--- src/rtl/mm_mxu_skew_feeder_if.sv ---
// Operand-buffer to MXU edge bundle for the skew feeder.
// The slave modport is the feeder's view; the master modport is the view of
// whatever drives rows in and consumes the skewed lanes (buffer + MXU side).
interface mm_mxu_skew_feeder_if #(
  parameter int LANES = 16,
  parameter int DW    = 8
);
  logic [LANES-1:0]    buff_vld;
  logic [LANES*DW-1:0] buff_data;
  logic                buff_last;
  logic                buff_rdy;
  logic                mxu_rdy;
  logic [LANES-1:0]    mxu_vld;
  logic [LANES*DW-1:0] mxu_data;
  logic                mxu_last;
  logic                busy;

  modport master (
    output buff_vld, buff_data, buff_last, mxu_rdy,
    input  buff_rdy, mxu_vld, mxu_data, mxu_last, busy
  );

  modport slave (
    input  buff_vld, buff_data, buff_last, mxu_rdy,
    output buff_rdy, mxu_vld, mxu_data, mxu_last, busy
  );
endinterface

--- src/rtl/mm_mxu_skew_feeder.sv ---
// Matmul skew feeder: takes one LANES x DW operand row per cycle and presents
// it to the systolic array with lane i delayed by i advancing cycles. Tracks
// tile boundaries, drains the skew after the last row of a tile and flags the
// final diagonal with mxu_last. mxu_rdy=0 freezes every register.
//
// Build option: define MM_SKEW_ZERO_PAD_EN to force mxu_data lanes to zero
// whenever their mxu_vld bit is low; otherwise masked elements pass through.
module mm_mxu_skew_feeder #(
  parameter int LANES = 16,
  parameter int DW    = 8
) (
  input logic                  clk,
  input logic                  rst,
  mm_mxu_skew_feeder_if.slave  bus
);

  localparam int CNT_W = (LANES > 2) ? $clog2(LANES) : 1;

  typedef enum logic [1:0] {
    IDLE  = 2'd0,
    FILL  = 2'd1,
    DRAIN = 2'd2
  } state_e;

  state_e           state_q, state_d;
  logic [CNT_W-1:0] drain_cnt_q, drain_cnt_d;
  logic             mxu_last_q, mxu_last_d;

  logic adv;
  logic row_present;
  logic buff_rdy;
  logic accept;

  logic [LANES-1:0]    lane_vld;
  logic [LANES*DW-1:0] lane_data;

  assign adv         = bus.mxu_rdy;
  assign row_present = |bus.buff_vld;
  // Depends only on state and mxu_rdy so the buffer can compute its valid
  // without a combinational loop through this block.
  assign buff_rdy    = bus.mxu_rdy && (state_q != DRAIN);
  assign accept      = row_present && buff_rdy;

  // Per-lane delay lines: lane g holds g+1 stages so its element appears
  // g advancing edges after the row was accepted.
  for (genvar g = 0; g < LANES; g++) begin : g_lane
    logic [g:0]         vld_q;
    logic [g:0][DW-1:0] data_q;

    // Shift the lane on each advance; no accept injects a zero bubble.
    always_ff @(posedge clk) begin
      // NOTE: the delay line is reset in full so a reset mid-tile can never
      // let stale elements reach the MXU afterwards.
      if (rst) begin
        vld_q  <= '0;
        data_q <= '0;
      end else if (adv) begin
        // Data is captured even for a masked lane; only the vld bit is gated.
        vld_q[0]  <= accept & bus.buff_vld[g];
        data_q[0] <= accept ? bus.buff_data[g*DW +: DW] : '0;
        for (int k = 1; k <= g; k++) begin
          vld_q[k]  <= vld_q[k-1];
          data_q[k] <= data_q[k-1];
        end
      end
    end

    assign lane_vld[g]             = vld_q[g];
    assign lane_data[g*DW +: DW]   = data_q[g];
  end

  // Tile tracking state; all advance gating lives in the next-state logic.
  always_ff @(posedge clk) begin
    // NOTE: sequential state uses non-blocking assignments so every register
    // samples pre-edge values regardless of block evaluation order.
    if (rst) begin
      state_q     <= IDLE;
      drain_cnt_q <= '0;
      mxu_last_q  <= 1'b0;
    end else begin
      state_q     <= state_d;
      drain_cnt_q <= drain_cnt_d;
      mxu_last_q  <= mxu_last_d;
    end
  end

  // Next state: tile boundary detection and drain countdown, frozen on stall.
  always_comb begin
    // NOTE: every output of this block gets a default first, otherwise paths
    // that skip an assignment would infer latches.
    state_d     = state_q;
    drain_cnt_d = drain_cnt_q;
    mxu_last_d  = mxu_last_q;

    if (adv) begin
      mxu_last_d = 1'b0;
      unique case (state_q)
        IDLE: begin
          if (accept) begin
            state_d     = bus.buff_last ? DRAIN : FILL;
            drain_cnt_d = '0;
          end
        end
        FILL: begin
          if (accept && bus.buff_last) begin
            state_d     = DRAIN;
            drain_cnt_d = '0;
          end
        end
        DRAIN: begin
          // The edge that moves the last row into lane LANES-1 also raises
          // mxu_last, so the flag lines up with the final diagonal.
          if (drain_cnt_q == CNT_W'(LANES - 2)) begin
            mxu_last_d  = 1'b1;
            state_d     = IDLE;
            drain_cnt_d = '0;
          end else begin
            drain_cnt_d = drain_cnt_q + 1'b1;
          end
        end
        default: begin
          state_d     = IDLE;
          drain_cnt_d = '0;
        end
      endcase
    end
  end

`ifdef MM_SKEW_ZERO_PAD_EN
  logic [LANES*DW-1:0] data_pad;

  // Zero every lane whose valid is low so the MXU sees clean padding.
  always_comb begin
    data_pad = '0;
    for (int l = 0; l < LANES; l++) begin
      if (lane_vld[l]) data_pad[l*DW +: DW] = lane_data[l*DW +: DW];
    end
  end

  assign bus.mxu_data = data_pad;
`else
  assign bus.mxu_data = lane_data;
`endif

  assign bus.buff_rdy = buff_rdy;
  assign bus.mxu_vld  = lane_vld;
  assign bus.mxu_last = mxu_last_q;
  assign bus.busy     = (state_q != IDLE);

endmodule

--- src/flat_wrapper.sv ---
// flat-port wrapper written by rule: the top's interface ports become plain ports
module mm_mxu_skew_feeder_flat 
#(
  parameter int LANES = 16,
  parameter int DW    = 8
)
  (clk, rst, bus_buff_vld, bus_buff_data, bus_buff_last, bus_mxu_rdy, bus_buff_rdy, bus_mxu_vld, bus_mxu_data, bus_mxu_last, bus_busy);
  mm_mxu_skew_feeder_if #(.LANES(LANES), .DW(DW)) bus_i ();
  input logic clk;
  input logic rst;
  input wire logic [$bits(bus_i.buff_vld)-1:0] bus_buff_vld;
  input wire logic [$bits(bus_i.buff_data)-1:0] bus_buff_data;
  input wire logic [$bits(bus_i.buff_last)-1:0] bus_buff_last;
  input wire logic [$bits(bus_i.mxu_rdy)-1:0] bus_mxu_rdy;
  output wire logic [$bits(bus_i.buff_rdy)-1:0] bus_buff_rdy;
  output wire logic [$bits(bus_i.mxu_vld)-1:0] bus_mxu_vld;
  output wire logic [$bits(bus_i.mxu_data)-1:0] bus_mxu_data;
  output wire logic [$bits(bus_i.mxu_last)-1:0] bus_mxu_last;
  output wire logic [$bits(bus_i.busy)-1:0] bus_busy;
  assign bus_i.buff_vld = bus_buff_vld;
  assign bus_i.buff_data = bus_buff_data;
  assign bus_i.buff_last = bus_buff_last;
  assign bus_i.mxu_rdy = bus_mxu_rdy;
  assign bus_buff_rdy = bus_i.buff_rdy;
  assign bus_mxu_vld = bus_i.mxu_vld;
  assign bus_mxu_data = bus_i.mxu_data;
  assign bus_mxu_last = bus_i.mxu_last;
  assign bus_busy = bus_i.busy;
  mm_mxu_skew_feeder #(.LANES(LANES), .DW(DW)) u_core (.clk(clk), .rst(rst), .bus(bus_i));
endmodule
--- config.mk ---
export PLATFORM = asap7
export DESIGN_NAME = mm_mxu_skew_feeder_flat
export DESIGN_NICKNAME = d
export VERILOG_FILES = /design/src/rtl/mm_mxu_skew_feeder_if.sv /design/src/rtl/mm_mxu_skew_feeder.sv /design/src/flat_wrapper.sv
export SDC_FILE = /design/constraint.sdc
export NUM_CORES = 2
export LEC_CHECK = 0
export BUFFER_PORTS_ARGS = -buffer_cell BUFx2_ASAP7_75t_R
export CORE_MARGIN = 1
export CORE_UTILIZATION = 50
export CORNER = BC
export DETAILED_ROUTE_END_ITERATION = 16
export PLACE_DENSITY = 0.69
export SETUP_SLACK_MARGIN = 40.0
export SLEW_MARGIN = 10
export SYNTH_ARGS = -nofsm -noshare
export SYNTH_HDL_FRONTEND = slang
export SYNTH_SLANG_ARGS = --single-unit
--- constraint.sdc ---
# times in ps, capacitances in fF
create_clock -name clk -period 580 [get_ports clk]
set_input_delay 58 -clock clk [delete_from_list [all_inputs] [get_ports clk]]
set_output_delay 58 -clock clk [all_outputs]
set_load 2 [all_outputs]
==> results.ini <==
[timing]
timing_worst_slew_pin_value_ps = 396
final_hold_viol_count = 0
min_period_over_period_pct = 56.4
slew-limit-headroom_pct = -23.8
rsz0062_at_grt = no
timing.clock.skew_ps = 10.0
drv_slew = 86
setup-violations-final = 0
tns_ps = 0
timing.final.crit_period_ps = 327
max_freq_ghz = 3.06

[floorplan]
floorplan.die_area_sq_um = 1540
die-height_um = 39.2
floorplan.initialDensity_pct = 50.4
floorplan.io_pins = 295
placementRows = 137
core_sq_um = 1380
die_width_um = 39.2

[clock_tree]
clk-insertion-delay-late_ps = 87
cts_inserted_buffers = 60
cts_tree = done
clock_path_buffers = 3
clk_root_buffer_cell = BUFx8
htree_levels = 2
clk_transition_reported_paths_ps = 20
clkSinkCount = 1231
postCtsSetupRepairBufs = 0

[global_routing]
first_pass_grt_wire_length_um = 17500
grt_overflow = 0
grt_pass1_vias = 36700
grt_util_all_layers_pct = 8.17
grt_max_degree = 137

[final_layout]
multiInputGateArea_sq_um = 258
final-instance-count-excl-fill = 5560
num-nets-final = 5316
final-seq-area_sq_um = 359
syn2layout_area_growth_pct = 6.07
number_of_inserted_filler_cells_in_the_final_layout = 6519
stdcell_area_sq_um = 736
insertedDiodeCount = 0
post_route_cells_drive_above_1_share_pct = 37.1

[route]
remaining_drc_errors = 0
dr.first_iter.drc_count = 1581
final_antenna_net_count = 0
wl_per_cell_um = 1.91
vias_per_cell = 7.19
wirelength_um = 10600
detailedRoute.firstPassIterationCount = 5
dr_total_vias = 40000

[setup_path]
crit_buf_inv = 3
critPathCaptureType = flip-flop
worst-path-max-fanout = 94
timing.critical_path.slowest_stage_cell = BUFx6f
cp_num_cells = 5
worst_path_most_repeated_cell = BUFx6f
critical-path-max-stage-delay_ps = 54
crit_path_cell_trace = BUFx8, BUFx6f, BUFx6f, NAND2x1, OA211x2
cp.arrival_ps = 398
reg2reg_depth = 6
data_required_critical_path_ps = 651
cp_top_family = buffers and inverters
critPathKind = primary input to flip-flop
worstSetupStartpointType = primary input

[worst_hold_path]
timing.hold.worst.class = primary input to flip-flop
min_delay_path_depth = 5

[place]
finalWeightedCongestion = 0.536
detailedPlacementHpwl_um = 6350
postPlaceCellArea_sq_um = 691
dpl.cell_count = 5221
port_buf_inserts = 294

[synthesis]
post-synth-top-count-cell = DFFHQNx1
synth_nets = 5213
post-synth-top-area-cell = DFFHQNx1
synthArstFlopShare_pct = 0
synth_area_per_cell_sq_um = 0.137
synth.yosys.seq_area_share_pct = 51.7
yosysWarnings = 1
yosysUniqueCellTypes = 29
synth_cells = 5065
yosys-top-cells-area = DFFHQNx1, OA211x2, NAND2x1, BUFx2, INVx1
post-synth-top-area-fraction_pct = 51.7
synth.cell_area_sq_um = 694
netlist_top_cells_count = DFFHQNx1, NAND2x1, OA211x2
yosys_register_bits = 1231
synth-main-ff-cell = DFFHQNx1

[status]
run_status = finished, violations left
violated_checks = slew limit

[pwr]
max-vdd-ir-drop_v = 0.00465
power.density_cell_area_nw_per_um2 = 9150
static-leakage-power_nw = 451
post-layout-total-power_mw = 6.73

[run]
timing.max_cap.violations = 0

routing by layer:
| layer | part of all wire [%] | wire [um] | track usage (%) | up-vias |
|---|---|---|---|---|
| M3 | 46 | 4870 | 15.3 | 1485 |
| M5 | 2.5 | 265 | 1.41 | 0 |
| M2 | 45 | 4750 | 21.6 | 21700 |
| M4 | 6.8 | 726 | 1.87 | 255 |
| M6 | 0 | 0 | 0 | 0 |
| M7 | 0 | 0 | 0 | - |
| M1 | - | - | - | 16600 |
final cells by class:
class / instances / area share, %
tap: 343 / 1.36
multi-input combinational: 2489 / 35.1
timing repair buffer: 587 / 6.22
inverter: 799 / 4.77
clock inverter: 16 / 0.279
clock buffer: 95 / 3.49
sequential: 1231 / 48.8
layout by cell type, fill, tap and decap left out, drive strengths merged, types with 4 or more instances in the layout:
master / netlist / routed
OA211: 1080 / 1080
OAI22: 143 / 143
OR3: 4 / 4
DFFHQN: 1231 / 1231
INV: 799 / 813
AO21: 5 / 5
NAND2: 1083 / 1083
BUF: 546 / 682
AND2: 148 / 148
worst paths after layout:
check                                                start                          end  slack (ps)
worst max-delay path                           bus_mxu_rdy     u_core.bus.mxu_data[110]         253
worst min-delay path                    bus_buff_data[127]  u_core.g_lane[15].data_q[7]           7
worst max register to register           u_core.state_q[0]  u_core.g_lane[11].data_q[1]         268
worst min register to register  u_core.g_lane[10].vld_q[7]   u_core.g_lane[10].vld_q[8]          41
tightest hold or removal path, stage by stage:
cell and delay (ps):
BUFx2 10, BUFx2 13, INVx1 6, OAI22x1 6
AND2x2 13
kinds of logic (layout without fill, tap and decap cells):
family / count (synthesis) / in the layout / share of synthesized area [%]
and+or+nand+nor: 1250 / 1250 / 15.8
buffers and inverters: 1345 / 1497 / 11.0
AOI/OAI and AO/OA: 1239 / 1239 / 21.4
DFF: 1231 / 1231 / 51.7
state kept, by name, indices dropped and copies added (netlist names):
name	flops
u_core.g_lane.data_q	968
u_core.g_lane.vld_q	136
u_core.bus.mxu_data	120
u_core.drain_cnt_q	4
u_core.state_q	2
u_core.bus.mxu_last	1
per-stage QoR:
stage / worst slack, ps / utilization (%) / hold slack, ps
6_report: 253 / 53.5 / 6.99
3_3_place_gp: 205 / 50.2 / 46.8
2_1_floorplan: 359 / - / 45.6
3_5_place_dp: 204 / 50.2 / 46.7
5_1_grt: 253 / 53.5 / 1.06
4_1_cts: 272 / 53.4 / 0.0236
power by group:
| group | total, mW | internal [mW] | switching (mW) | leakage, nW |
|---|---|---|---|---|
| clock | 2.40 | 1.28 | 1.13 | 26.8 |
| sequential | 3.54 | 3.42 | 0.120 | 199 |
| combinational | 0.793 | 0.410 | 0.383 | 225 |
timing repair:
action,4_1_cts,5_1_grt
hold buffers,227,0
endpoints found under the hold margin,149,0
resized for setup,0,0
Power figures use the tool's default switching activity.
